### src/rtl/shift_arbiter.sv
// Round-robin arbiter in front of the shared 32-bit log shifter, with one registered result slot.
// Optional arithmetic right shift is enabled by defining SHIFT_ARBITER_SRA_EN.
module shift_arbiter #(
  parameter int unsigned RESET_PRIORITY = 0
) (
  input  logic        clock,
  input  logic        resetn,

  input  logic        req0_valid,
  output logic        req0_ready,
  input  logic [31:0] req0_data,
  input  logic [4:0]  req0_shamt,
  input  logic        req0_op,

  input  logic        req1_valid,
  output logic        req1_ready,
  input  logic [31:0] req1_data,
  input  logic [4:0]  req1_shamt,
  input  logic        req1_op,

  output logic        rsp_valid,
  input  logic        rsp_ready,
  output logic [31:0] rsp_data,
  output logic        rsp_id,

  output logic [15:0] acc0_cnt,
  output logic [15:0] acc1_cnt
);

  typedef enum logic [0:0] {StEmpty, StFull} state_e;

  state_e      state_q, state_d;
  logic        prio_q, prio_d;
  logic [31:0] rsp_data_q, rsp_data_d;
  logic        rsp_id_q, rsp_id_d;
  logic [15:0] acc0_cnt_q, acc0_cnt_d;
  logic [15:0] acc1_cnt_q, acc1_cnt_d;

  logic        can_accept;
  logic        grant;
  logic        accept;

  logic [31:0] sel_data;
  logic [4:0]  sel_shamt;
  logic        sel_op;
  logic [31:0] shift_in;
  logic [31:0] shift_out;
  logic        fill;
  logic [5:0][31:0] stage;

  // ---------------------------------------------------------------------------
  // Arbitration and handshakes
  // ---------------------------------------------------------------------------
  always_comb begin
    can_accept = (state_q == StEmpty) | rsp_ready;

    grant = prio_q;
    if (req0_valid && !req1_valid) begin
      grant = 1'b0;
    end else if (req1_valid && !req0_valid) begin
      grant = 1'b1;
    end

    // resetn gates the readies so nothing is accepted while reset is held
    accept     = (req0_valid | req1_valid) & can_accept & resetn;
    req0_ready = accept & ~grant & req0_valid;
    req1_ready = accept &  grant & req1_valid;
  end

  // ---------------------------------------------------------------------------
  // Shared shifter
  // ---------------------------------------------------------------------------
  always_comb begin
    sel_data  = grant ? req1_data  : req0_data;
    sel_shamt = grant ? req1_shamt : req0_shamt;
    sel_op    = grant ? req1_op    : req0_op;
  end

`ifdef SHIFT_ARBITER_SRA_EN
  function automatic logic [31:0] bit_reverse(input logic [31:0] x);
    logic [31:0] r;
    r = '0;
    for (int i = 0; i < 32; i++) begin
      r[i] = x[31 - i];
    end
    return r;
  endfunction

  // Right shift reuses the left shifter on the mirrored operand; fill carries the sign.
  always_comb begin
    fill     = sel_op & sel_data[31];
    shift_in = sel_op ? bit_reverse(sel_data) : sel_data;
  end
`else
  logic unused_op;

  always_comb begin
    unused_op = sel_op;
    fill      = 1'b0;
    shift_in  = sel_data;
  end
`endif

  always_comb begin
    stage[0] = shift_in;
    for (int k = 0; k < 5; k++) begin
      if (sel_shamt[k]) begin
        stage[k+1] = (stage[k] << (1 << k)) | ({32{fill}} & ~(32'hFFFF_FFFF << (1 << k)));
      end else begin
        stage[k+1] = stage[k];
      end
    end
  end

`ifdef SHIFT_ARBITER_SRA_EN
  always_comb begin
    shift_out = sel_op ? bit_reverse(stage[5]) : stage[5];
  end
`else
  always_comb begin
    shift_out = stage[5];
  end
`endif

  // ---------------------------------------------------------------------------
  // Slot FSM, priority and counters
  // ---------------------------------------------------------------------------
  always_comb begin
    state_d    = state_q;
    prio_d     = prio_q;
    rsp_data_d = rsp_data_q;
    rsp_id_d   = rsp_id_q;
    acc0_cnt_d = acc0_cnt_q;
    acc1_cnt_d = acc1_cnt_q;

    unique case (state_q)
      StEmpty: begin
        if (accept) state_d = StFull;
      end
      StFull: begin
        if (rsp_ready && !accept) state_d = StEmpty;
      end
      default: state_d = StEmpty;
    endcase

    if (accept) begin
      prio_d     = ~grant;
      rsp_data_d = shift_out;
      rsp_id_d   = grant;
    end

    if (req0_ready && req0_valid && (acc0_cnt_q != 16'hFFFF)) begin
      acc0_cnt_d = acc0_cnt_q + 16'd1;
    end
    if (req1_ready && req1_valid && (acc1_cnt_q != 16'hFFFF)) begin
      acc1_cnt_d = acc1_cnt_q + 16'd1;
    end
  end

  always_ff @(posedge clock or negedge resetn) begin
    if (!resetn) begin
      state_q    <= StEmpty;
      prio_q     <= 1'(RESET_PRIORITY);
      rsp_data_q <= '0;
      rsp_id_q   <= 1'b0;
      acc0_cnt_q <= '0;
      acc1_cnt_q <= '0;
    end else begin
      state_q    <= state_d;
      prio_q     <= prio_d;
      rsp_data_q <= rsp_data_d;
      rsp_id_q   <= rsp_id_d;
      acc0_cnt_q <= acc0_cnt_d;
      acc1_cnt_q <= acc1_cnt_d;
    end
  end

  assign rsp_valid = (state_q == StFull);
  assign rsp_data  = rsp_data_q;
  assign rsp_id    = rsp_id_q;
  assign acc0_cnt  = acc0_cnt_q;
  assign acc1_cnt  = acc1_cnt_q;

endmodule
### config.mk
export PLATFORM = asap7
export DESIGN_NAME = shift_arbiter
export DESIGN_NICKNAME = d
export VERILOG_FILES = /design/src/rtl/shift_arbiter.sv
export SDC_FILE = /design/constraint.sdc
export NUM_CORES = 1
export LEC_CHECK = 0
export ABC_AREA = 1
export BUFFER_PORTS_ARGS = -buffer_cell BUFx2_ASAP7_75t_R
export CORE_ASPECT_RATIO = 1.4
export CORE_UTILIZATION = 40
export CORNER = WC
export CTS_CLUSTER_SIZE = 25
export DETAILED_ROUTE_END_ITERATION = 7
export GPL_ROUTABILITY_DRIVEN = 0
export GPL_TIMING_DRIVEN = 0
export HOLD_SLACK_MARGIN = 2.0
export SLEW_MARGIN = 20
export SYNTH_ARGS = -nofsm -noshare
export SYNTH_HDL_FRONTEND = slang
export SYNTH_SLANG_ARGS = --single-unit
### constraint.sdc
# times in ps, capacitances in fF
create_clock -name clock -period 704 [get_ports clock]
set_input_delay 70.4 -clock clock [delete_from_list [all_inputs] [get_ports clock]]
set_output_delay 70.4 -clock clock [all_outputs]
set_load 3 [all_outputs]
== Word level (Yosys, flattened, before mapping) ==
Cells that the tools add are included.
Cells by class
  add/subtract/negate cells: 2
  mux-type cells: 12
  reductions and logical operators: 10
  bitwise gates (word level): 10
  eq/ne operators: 2
Operators by type and width (number)
  32-bit 2-to-1 mux: 6
  16-bit by 1-bit adder with 16-bit output (second input constant): 2
  16-bit inequality test (second input constant): 2
  1-bit logical AND: 7
  1-bit bitwise AND: 6
  5-bit 2-to-1 mux: 1
  1-bit 2-to-1 mux: 4
  1-bit zero test: 3
  1-bit inverter: 2
  1-bit bitwise OR: 2
  1-bit one-hot mux with 2 select lines: 1
Word-level totals
  register bits after elaboration: 67
  output and inout port bits: 68
  bits of input ports: 81

== Logic depth before layout (Yosys ltp) ==
Gate-level depths: netlist of the first run.
  depth after elaboration: 10
  gate-level depth with buffers: 13
  depth with buffers taken out: 12

== Worst setup path after synthesis of the first run ==
OpenSTA, ideal clock, no wires.
  kind: register to register
  start point: register prio_q
  end point: register rsp_data_q[31], in the netlist rsp_data[31]
  clock period less this slack: 561.0 ps
  cell stages (with the launch flop): 14
  required time: 667.1 ps
  library setup time: 36.9 ps
  slack: 143.0 ps
  path buffers: 2
  arrival: 524.1 ps
  path through: DFFASRHQNx1 -> INVx2 -> NOR2x1 -> NOR2x1 -> NAND2x1 -> NAND2x2 -> INVx3 -> BUFx12f -> BUFx12f -> AOI21x1 -> NOR3x1 -> OAI21x1 -> AOI21x1 -> NAND2x1
Between the ends
  cells in the longest elaborated chain, start to end: 8
  elaborated cells between the ends (all ways): 9
Ends and longest elaborated chain
  start, declared: line 33  | logic prio_q, prio_d;
  start signal, assigned: line 163  | prio_q <= 1'(RESET_PRIORITY);
  start signal, assigned: line 170  | prio_q <= prio_d;
  1-bit 2-to-1 mux (*): line 60  | end else if (req1_valid && !req0_valid) begin
  1-bit 2-to-1 mux (*): line 58  | if (req0_valid && !req1_valid) begin
  32-bit 2-to-1 mux / 5-bit 2-to-1 mux (equally long branches): line 74, 75
  32-bit 2-to-1 mux (4 in series): line 107  | if (sel_shamt[k]) begin
  32-bit 2-to-1 mux (*): line 107
  end signal, assigned: line 171  | rsp_data_q <= rsp_data_d;
  end, declared: line 34  | logic [31:0] rsp_data_q, rsp_data_d;
Every way passes the cells marked *; elsewhere a longest branch is shown, timed or not.
A chain may end at the register's enable or synchronous reset.

== Final worst setup path of the first run ==
  start point: register prio_q
  end point: register rsp_data_q[27], in the netlist rsp_data[27]
Same word-level chain as after synthesis.

==> results of run 1 <==
## repair_timing
item,4_1_cts,5_1_grt
hold endpoints to repair,25,0
hold buffers,1,0
gates resized for setup,0,0
## power by group through the flow
stage	clock network (mW)	logic, mW	registers, mW
detailed placement	0	0.295	0.122
CTS	0.0631	0.295	0.120
global route	0.0663	0.309	0.121
global placement	0	0.293	0.121
finish	0.0618	0.293	0.119
floorplan	0	0.232	0.120
## registers in the layout, summed over array words and instances, names as in the netlist
| name | flops |
|---|---|
| prio_q | 1 |
| rsp_data | 32 |
| rsp_id | 1 |
| rsp_valid | 1 |
| acc0_cnt | 16 |
| acc1_cnt | 16 |
## routing by layer
| metal | up-vias | GRT usage | part of all wire |
|---|---|---|---|
| M1 | 3055 | - | - |
| M7 | - | 0 | 0 |
| M4 | 74 | 0.0211 | 0.064 |
| M3 | 312 | 0.206 | 0.54 |
| M2 | 4223 | 0.206 | 0.37 |
| M5 | 0 | 0.0263 | 0.031 |
| M6 | 0 | 0 | 0 |
## layout by cell type, fill, tap and decap left out, types with 3 or more instances in the layout
cell type / instances
OAI21x1: 186
BUFx2: 182
NAND2x1: 151
AOI21x1: 110
INVx1: 103
DFFASRHQNx1: 67
TIEHIx1: 67
NOR2x1: 32
AND2x2: 24
XOR2x2: 19
AND3x1: 17
AO21x1: 13
BUFx4: 11
BUFx3: 10
NAND3x1: 9
AO22x1: 7
AOI22x1: 6
OA21x2: 5
NOR3x1: 4
INVx4: 3
## critical path, delay by kind of cell (launching register included)
family                 cells  cell delay (ps)
AND/OR/NAND/NOR            5              263
buffers and inverters      3              126
AO/OA/AOI/OAI              4              113
flip-flops                 1              113
## stage by stage
stage | hold slack [ps] | setup WS (ps) | std cells | utilization | instance area, um^2
2_1_floorplan | 42.2 | 143 | 880 | - | 101
3_3_place_gp | 81.0 | -64.1 | 1162 | 0.478 | 116
3_5_place_dp | 82.4 | 49.1 | 1164 | 0.480 | 116
4_1_cts | 8.92 | 41.2 | 1181 | 0.488 | 118
5_1_grt | 4.55 | 12.4 | 1181 | 0.488 | 118
6_report | 11.1 | 40.4 | 1181 | 0.488 | 118
## kinds of logic after synthesis
family | share of synthesized area
AOI/OAI and AO/OA | 0.391
and+or+nand+nor | 0.227
buffers and inverters | 0.0908
DFF | 0.259
xor gates and xnor gates | 0.0311
other | 0.000446
## cell type report
class	count	area, um^2
well taps	136	3.97
multi-input cells	591	63.8
plain buffers	50	4.27
tie cells	67	2.93
clock inverters	6	0.773
clock buffers	10	1.12
inverters	105	4.64
fillers	1453	124
flip-flops and latches	67	25.4
repair buffers	149	11.3
## worst max-delay path by stage
stage	end	cells after the start
global route	rsp_data[27]$_DFFE_PN0P_	13
floorplan	rsp_data[31]$_DFFE_PN0P_	13
global placement	rsp_data[30]$_DFFE_PN0P_	8
CTS	rsp_data[27]$_DFFE_PN0P_	12
finish	rsp_data[27]$_DFFE_PN0P_	12
detailed placement	rsp_data[27]$_DFFE_PN0P_	12
==> results.py, run 1 <==
metrics = {
    "cells_and_area": {
        "drive_gt1_frac": 0.256,
        "diodes": 0,
        "final_net_count": 1121,
        "syn_to_final_growth_pct": 20.4,
    },
    "power_and_ir_drop": {
        "swShare": 0.494,
        "seqPwrFrac": 0.252,
        "p_leak_nw": 1150,
        "p_total_mw": 0.474,
        "peakVddDrop_uv": 1010,
        "power_density_nw_per_um2": 4010,
        "pwr-share-comb": 0.618,
        "intPower_mw": 0.239,
        "clkPwrFrac": 0.130,
        "p_sw_mw": 0.234,
    },
    "floorplanning": {
        "dieArea_um2": 313,
        "io-pin-count": 149,
        "floorplan.initialDensity": 0.406,
        "core_um2": 242,
        "rows": 68,
        "die_x_um": 15.2,
        "die_y_um": 20.5,
    },
    "timing": {
        "skew_ps": 7.09,
        "tns_ps": 0,
        "rsz0062_at_grt": "false",
        "clock.fmax_mhz": 1510,
        "fin_crit_ps": 664,
        "setup-violations-final": 0,
        "min_period_over_period": 0.943,
        "worstMarginPinSlew_ps": 137,
        "hold_viol": 0,
        "final_max_slew_viol_count": 0,
        "slew_headroom": 0.571,
    },
    "critical_path": {
        "r2r_start": "prio_q$_DFFE_PN0P_",
        "rr_worst_depth": 12,
        "r2r-end": "rsp_data[27]$_DFFE_PN0P_",
        "worst_path_max_delay_cell": "DFFASRHQNx1",
        "r2r_slack_ps": 40,
        "start_kind": "flop",
        "crit_arrival_ps": 726,
        "slowest_delay_ps": 113,
        "critPathKind": "reg2reg",
        "cp_cell_sequence": "NOR2x1, NOR2x2, NAND2x1, NAND2x2, INVx3, BUFx12f, BUFx12f, AOI21x1, OAI21x1, AOI21x1, OAI21x1, NAND3x1",
        "cp_max_fo": 10,
        "end_kind": "flop",
        "worstPathRequired_ps": 766,
        "startpoint": "prio_q$_DFFE_PN0P_",
    },
    "grt": {
        "grt_max_degree": 27,
        "grt_usage": 0.0949,
        "first_global_vias": 7305,
        "grt.overflow.total": 0,
        "grt_pass1_wl_um": 3790,
    },
    "min_path": {
        "hold_path_class": "in2async",
    },
    "detailed_routing": {
        "dr_wl_m3_um": 1260,
        "wl_per_cell_um": 2.00,
        "num_vias": 7664,
        "postRouteAntennaNets": 0,
        "drt_drc_violations_left": 0,
        "dr_wl_m4_um": 151,
        "dr.pass1.iters": 4,
        "via_per_inst": 6.49,
        "m2Wirelength_um": 869,
        "wirelength_um": 2360,
        "dr.first_iter.drc_count": 84,
    },
    "clock_network": {
        "clockBufferDepth": 2,
        "clock-root-buffer": "BUFx4",
        "cts_made_buffers": 9,
        "htreeDepth": 3,
        "clk_latency_ps": 94,
        "cts_tree": "done",
        "path_clk_slew_ps": 36,
        "clock_sinks": 67,
        "postCtsSetupRepairBufs": 0,
    },
    "logic_synthesis": {
        "synth_cell_types": 30,
        "yosys_warnings": 1,
        "ys_ff_latch": 67,
        "ys_seq_area_frac": 0.259,
        "netlist_top_cells_count": "OAI21x1, NAND2x1, AOI21x1, INVx1, DFFASRHQNx1",
        "netlist.area_leader.share": 0.259,
        "yosys-top-cells-area": "DFFASRHQNx1, OAI21x1, NAND2x1, AOI21x1, INVx1",
        "synth-main-ff-cell": "DFFASRHQNx1",
        "synth_most_common_cell": "OAI21x1",
        "syn_inst": 814,
        "async_reset_ff_frac": 1.00,
        "yosysTopAreaCell": "DFFASRHQNx1",
        "synth_area_um2": 98.1,
        "avgSynthCellArea_um2": 0.121,
    },
    "placed_design": {
        "hpwl_um": 2040,
        "io_buffers": 146,
    },
    "outcome": {
        "status": "complete, no violations",
    },
    "run": {
        "maxCapViolCount": 0,
    },
}
No activity file was read; power rests on OpenSTA's default activity.
==> run 2: changes to the inputs <==
--- a/config.mk
+++ b/config.mk
@@ -5,8 +5,8 @@
 export SDC_FILE = /design/constraint.sdc
 export NUM_CORES = 1
 export LEC_CHECK = 0
-export ABC_AREA = 1
 export BUFFER_PORTS_ARGS = -buffer_cell BUFx2_ASAP7_75t_R
+export CAP_MARGIN = 15
 export CORE_ASPECT_RATIO = 1.4
 export CORE_UTILIZATION = 40
 export CORNER = WC
==> run 2 against run 1 <==
Against the previous run: highest routed layer unchanged; critical path type unchanged; clock skew up 1.4 ps; critical path depth is 3 lower; critical endpoint is now rsp_data[31]$_DFFE_PN0P_; power is 2.9% lower; via count increased by 4.6%; hold slack improved by 4.9 ps; flip-flop and latch count is the same; non-clock buffer count is 10 higher; sequential power about the same.
==> results.py, run 2 <==
metrics = {
    "outcome": {
        "status": "complete, no violations",
    },
    "floorplanning": {
        "io-pin-count": 149,
        "core_um2": 220,
        "floorplan.initialDensity": 0.405,
        "rows": 65,
        "dieArea_um2": 287,
        "die_x_um": 14.6,
        "die_y_um": 19.6,
    },
    "grt": {
        "grt.overflow.total": 0,
        "grt_pass1_wl_um": 4000,
        "grt_usage": 0.112,
        "first_global_vias": 7374,
        "grt_max_degree": 32,
    },
    "critical_path": {
        "slowest_delay_ps": 111,
        "cp_max_fo": 10,
        "r2r_start": "prio_q$_DFFE_PN0P_",
        "critPathKind": "reg2reg",
        "worstPathRequired_ps": 790,
        "cp_cell_sequence": "INVx2, OA211x2, OR4x1, BUFx3, OA211x2, OR3x1, AO33x2, AO221x1, AO221x1",
        "worst_path_max_delay_cell": "DFFASRHQNx1",
        "r2r-end": "rsp_data[31]$_DFFE_PN0P_",
        "r2r_slack_ps": 17,
        "end_kind": "flop",
        "crit_arrival_ps": 773,
        "rr_worst_depth": 9,
        "start_kind": "flop",
    },
    "detailed_routing": {
        "dr_wl_m3_um": 1430,
        "dr_wl_m4_um": 198,
        "dr.pass1.iters": 4,
        "drt_drc_violations_left": 0,
        "wl_per_cell_um": 2.44,
        "via_per_inst": 7.34,
        "postRouteAntennaNets": 0,
        "dr.first_iter.drc_count": 202,
        "num_vias": 8013,
        "wirelength_um": 2660,
        "m2Wirelength_um": 894,
    },
    "timing": {
        "whs_ps": 16.0,
        "rsz0062_at_grt": "false",
        "setup-violations-final": 0,
        "worstMarginPinSlew_ps": 164,
        "tns_ps": 0,
        "clock.fmax_mhz": 1460,
        "skew_ps": 8.46,
        "min_period_over_period": 0.976,
        "hold_viol": 0,
        "final_max_slew_viol_count": 0,
        "slew_headroom": 0.486,
        "fin_crit_ps": 687,
        "setup_ws_ps": 16.9,
    },
    "clock_network": {
        "cts_tree": "done",
        "cts_resized": 0,
        "clock_sinks": 67,
        "clock-root-buffer": "BUFx4",
        "clk_latency_ps": 94,
        "htreeDepth": 3,
        "clockBufferDepth": 2,
        "path_clk_slew_ps": 38,
        "cts_made_buffers": 9,
    },
    "min_path": {
        "min_from": "rsp_ready",
        "min_path_cells": 3,
        "hold_path_class": "in2reg",
        "min_to": "rsp_valid$_DFF_PN0_",
    },
    "placed_design": {
        "io_buffers": 146,
        "place_ws_ps": 39.1,
        "hpwl_um": 2250,
        "dp_cells": 1073,
    },
    "cells_and_area": {
        "final_net_count": 1037,
        "mostFrequentLayoutCells": "BUFx2, INVx1, OR3x1",
        "drive_gt1_frac": 0.493,
        "fin_cells": 1091,
        "layout_commonest_cell": "BUFx2",
        "diodes": 0,
        "syn_to_final_growth_pct": 22.5,
        "n_fill_cell": 1327,
        "largest_reg_flops": 32,
    },
    "logic_synthesis": {
        "synth_area_um2": 88.9,
        "yosysTopAreaCell": "DFFASRHQNx1",
        "yosys-top-cells-area": "DFFASRHQNx1, OA211x2, OR3x1, AND2x2, OR2x2",
        "netlist_top_cells_count": "INVx1, OR3x1, DFFASRHQNx1, OA211x2, AND2x2",
        "netlist.area_leader.share": 0.286,
        "synth-main-ff-cell": "DFFASRHQNx1",
        "avgSynthCellArea_um2": 0.122,
        "synth_cell_types": 39,
        "ys_ff_latch": 67,
        "yosys_warnings": 1,
        "ys_seq_area_frac": 0.286,
        "syn_inst": 729,
        "async_reset_ff_frac": 1.00,
        "synth_most_common_cell": "INVx1",
    },
    "power_and_ir_drop": {
        "power_density_nw_per_um2": 4230,
        "p_leak_nw": 1130,
        "peakVddDrop_uv": 1170,
    },
    "run": {
        "maxCapViolCount": 0,
    },
}
## run 2: cell count changes in the layout (fill, tap and decap cells not counted), moves of 20 or more
cell | previous run | this run
AND3x1 | 17 | 39
AO21x1 | 13 | 39
OAI21x1 | 186 | 12
OR3x1 | 1 | 73
OA21x2 | 5 | 32
NAND2x1 | 151 | 18
INVx1 | 103 | 77
XNOR2x2 | 0 | 20
AND2x2 | 24 | 57
BUFx2 | 182 | 203
OR2x2 | 0 | 47
AOI21x1 | 110 | 4
OA211x2 | 0 | 63
AO32x1 | 1 | 24
## run 2: per-layer routing
layer | track usage | share of wire
M2 | 0.215 | 0.34
M3 | 0.258 | 0.54
M6 | 0 | 0
M5 | 0.0382 | 0.049
M4 | 0.0252 | 0.074
M7 | 0 | 0
## run 2: what timing repair did
item                                    4_1_cts  5_1_grt
endpoints found under the setup margin        0        0
hold buffers                                  2        0
hold endpoints to repair                      8        0
setup buffers                                 0        0
## run 2: through the flow
stage,cell area [um^2],utilization,power [mW]
after floorplan,91.8,-,0.329
after global placement,106,0.483,0.393
after detailed placement,107,0.486,0.395
after CTS,109,0.495,0.461
after global routing,109,0.495,0.476
final,109,0.495,0.460
## run 2: area by class of cell
cell class	count	area, um^2	area share
Multi-Input combinational cell	522	55.6	0.510
Clock inverter	4	0.379	0.00348
Timing Repair Buffer	150	11.5	0.105
Tap cell	130	3.79	0.0348
Sequential cell	67	25.4	0.233
Inverter	80	3.54	0.0325
Clock buffer	12	1.47	0.0135
Tie cell	67	2.93	0.0269
Buffer	59	4.37	0.0402
## run 2: logic make-up after synthesis
family | Yosys count | share of synthesized area
AOI/OAI and AO/OA | 227 | 0.311
DFF | 67 | 0.286
xor gates and xnor gates | 20 | 0.0361
other | 1 | 0.000492
and+or+nand+nor | 273 | 0.275
adders and majority gates | 2 | 0.00295
buffers and inverters | 139 | 0.0890
## run 2: power by group
part | leakage, nW | total [mW] | internal [mW] | switching [mW]
sequential | 155 | 0.119 | 0.105 | 0.0144
clock | 32.1 | 0.0663 | 0.0327 | 0.0337
combinational | 944 | 0.275 | 0.132 | 0.142
## run 2: worst max-delay path by stage
stage,from,end,slack (ps),cells after the start
2_1_floorplan,acc1_cnt[1]$_DFFE_PN0P_,acc1_cnt[13]$_DFFE_PN0P_,110,8
3_3_place_gp,resetn,rsp_data[25]$_DFFE_PN0P_,-69,9
3_5_place_dp,prio_q$_DFFE_PN0P_,rsp_data[31]$_DFFE_PN0P_,39,9
4_1_cts,prio_q$_DFFE_PN0P_,rsp_data[31]$_DFFE_PN0P_,28,9
5_1_grt,prio_q$_DFFE_PN0P_,rsp_data[29]$_DFFE_PN0P_,12,9
6_report,prio_q$_DFFE_PN0P_,rsp_data[31]$_DFFE_PN0P_,17,9
## run 2: critical path, delay by kind of cell, from the launching register on
kind                   cells  cell delay, ps
buffers and inverters      2             100
and+or+nand+nor            2             147
DFF                        1             111
AOI/OAI and AO/OA          5             315
==> run 3: changes to the inputs <==
--- a/config.mk
+++ b/config.mk
@@ -7,9 +7,9 @@
 export LEC_CHECK = 0
 export BUFFER_PORTS_ARGS = -buffer_cell BUFx2_ASAP7_75t_R
 export CAP_MARGIN = 15
-export CORE_ASPECT_RATIO = 1.4
 export CORE_UTILIZATION = 40
 export CORNER = WC
+export CTS_BUF_LIST = BUFx4_ASAP7_75t_R
 export CTS_CLUSTER_SIZE = 25
 export DETAILED_ROUTE_END_ITERATION = 7
 export GPL_ROUTABILITY_DRIVEN = 0
==> run 3 against run 2 <==
Against the previous run: global-route usage fell by 0.089 points; power fell by 2.5%; register-to-register slack improved by 18 ps; combinational power barely moved; hold slack got worse by 0.48 ps; wire length fell by 0.34%; non-clock buffer count rose by 1; critical path depth rose by 1; flip-flop and latch count did not move; final area fell by 0.88%; clock power fell by 16%; maximum frequency rose by 2.7%.
==> results.py, run 3 (same netlist as run 2, synthesis figures left out) <==
metrics = {
    "clock_network": {
        "htreeDepth": 3,
        "cts_tree": "done",
        "cts_made_buffers": 9,
        "postCtsSetupRepairBufs": 0,
        "clk_latency_ps": 94,
        "clock_sinks": 67,
        "clock-root-buffer": "BUFx4",
        "clockBufferDepth": 2,
        "path_clk_slew_ps": 36,
    },
    "min_path": {
        "min_to": "rsp_valid$_DFF_PN0_",
        "min_from": "rsp_ready",
        "min_path_cells": 3,
        "hold_path_class": "in2reg",
    },
    "cells_and_area": {
        "layout_commonest_cell": "BUFx2",
        "syn_to_final_growth_pct": 21.4,
        "final_net_count": 1038,
        "drive_gt1_frac": 0.494,
        "fin_cells": 1070,
        "largest_reg_flops": 32,
        "final_util": 0.499,
        "mostFrequentLayoutCells": "BUFx2, INVx1, OR3x1",
        "diodes": 0,
    },
    "detailed_routing": {
        "wirelength_um": 2650,
        "dr.pass1.iters": 4,
        "via_per_inst": 7.51,
        "drt_drc_violations_left": 0,
        "wl_per_cell_um": 2.48,
        "dr.first_iter.drc_count": 320,
        "num_vias": 8031,
        "postRouteAntennaNets": 0,
    },
    "critical_path": {
        "end_kind": "flop",
        "r2r-end": "rsp_data[23]$_DFFE_PN0P_",
        "crit_arrival_ps": 754,
        "startpoint": "prio_q$_DFFE_PN0P_",
        "cp_max_fo": 10,
        "critPathKind": "reg2reg",
        "start_kind": "flop",
        "r2r_slack_ps": 35,
        "worstPathRequired_ps": 789,
        "r2r_start": "prio_q$_DFFE_PN0P_",
        "rr_worst_depth": 10,
    },
    "power_and_ir_drop": {
        "p_leak_nw": 1120,
        "power_density_nw_per_um2": 4150,
        "peakVddDrop_uv": 1240,
    },
    "floorplanning": {
        "io-pin-count": 149,
        "rows": 54,
        "die_y_um": 16.9,
        "core_um2": 217,
        "dieArea_um2": 286,
        "die_x_um": 16.9,
        "floorplan.initialDensity": 0.411,
    },
    "timing": {
        "setup-violations-final": 0,
        "hold_viol": 0,
        "rsz0062_at_grt": "false",
        "final_max_slew_viol_count": 0,
        "fin_crit_ps": 669,
        "skew_ps": 6.81,
        "min_period_over_period": 0.951,
        "slew_headroom": 0.535,
        "worstMarginPinSlew_ps": 149,
        "clock.fmax_mhz": 1490,
    },
    "grt": {
        "grt_usage": 0.111,
        "grt_pass1_wl_um": 3970,
        "first_global_vias": 7141,
        "grt.overflow.total": 0,
        "grt_max_degree": 32,
    },
    "placed_design": {
        "io_buffers": 146,
        "hpwl_um": 2170,
        "dp_cells": 1051,
    },
    "run": {
        "maxCapViolCount": 0,
    },
    "outcome": {
        "status": "complete, no violations",
    },
}
==> run 3: cell types whose count changed in the layout (fill, tap and decap cells not counted) <==
cell	delta
INVx3	+2
INVx2	+2
INVx6	-1
BUFx8	-2
INVx4	-1
BUFx2	+1
BUFx10	-1
INVx5	+1
==> run 3: what timing repair did <==
action | in CTS | in global routing
hold buffers | 2 | 1
resized for setup | 0 | 0
hold endpoints to repair | 13 | 11
==> run 3: report_power, final <==
group / leakage (nW) / switching [mW] / internal, mW / total (mW)
Combinational: 945 / 0.141 / 0.132 / 0.274
Sequential: 155 / 0.0142 / 0.105 / 0.119
Clock: 23.0 / 0.0343 / 0.0214 / 0.0557
Total: 1120 / 0.189 / 0.258 / 0.449
==> run 3: routing by layer <==
layer / vias up / global-route usage / wire (um)
M2: 4408 / 0.272 / 1060
M4: 83 / 0.0310 / 294
M7: - / 0 / 0
M3: 503 / 0.211 / 1200
M1: 3037 / - / -
M5: 0 / 0.0273 / 90
M6: 0 / 0 / 0
==> run 3: how the worst max path moves through the flow <==
stage,end,slack [ps]
2_1_floorplan,acc1_cnt[13]$_DFFE_PN0P_,110
3_3_place_gp,rsp_data[30]$_DFFE_PN0P_,-62
3_5_place_dp,rsp_data[23]$_DFFE_PN0P_,48
4_1_cts,rsp_data[23]$_DFFE_PN0P_,37
5_1_grt,rsp_data[23]$_DFFE_PN0P_,15
6_report,rsp_data[23]$_DFFE_PN0P_,35
==> run 3: through the flow <==
stage | cell area (um^2) | total power, mW | setup slack [ps] | hold WS, ps | setup TNS [ps]
2_1_floorplan | 91.8 | 0.329 | 110 | 42.2 | 0
3_3_place_gp | 106 | 0.392 | -62.1 | 91.4 | -1318
3_5_place_dp | 106 | 0.394 | 47.6 | 86.6 | 0
4_1_cts | 108 | 0.450 | 37.1 | 2.31 | 0
5_1_grt | 108 | 0.467 | 14.8 | 12.6 | 0
6_report | 108 | 0.449 | 34.7 | 15.6 | 0
==> run 3: cell type report <==
class                   instances  area (um^2)
clock inverters                 7        0.539
multi-input cells             522         55.6
clock buffers                   9        0.919
plain buffers                  59         4.37
repair buffers                151         11.5
flip-flops and latches         67         25.4
inverters                      80         3.54
tie cells                      67         2.93
well taps                     108         3.15
fillers                      1303          109
==> run 3: critical path, cell delays in order (launching register included) <==
cell and delay (ps):
DFFASRHQNx1 115, INVx2 49, MAJx2 49, BUFx2 57, BUFx2 69, NAND2x1 44
AO33x2 79, OR2x2 41, AO32x1 47, OA31x2 44, AO222x2 60
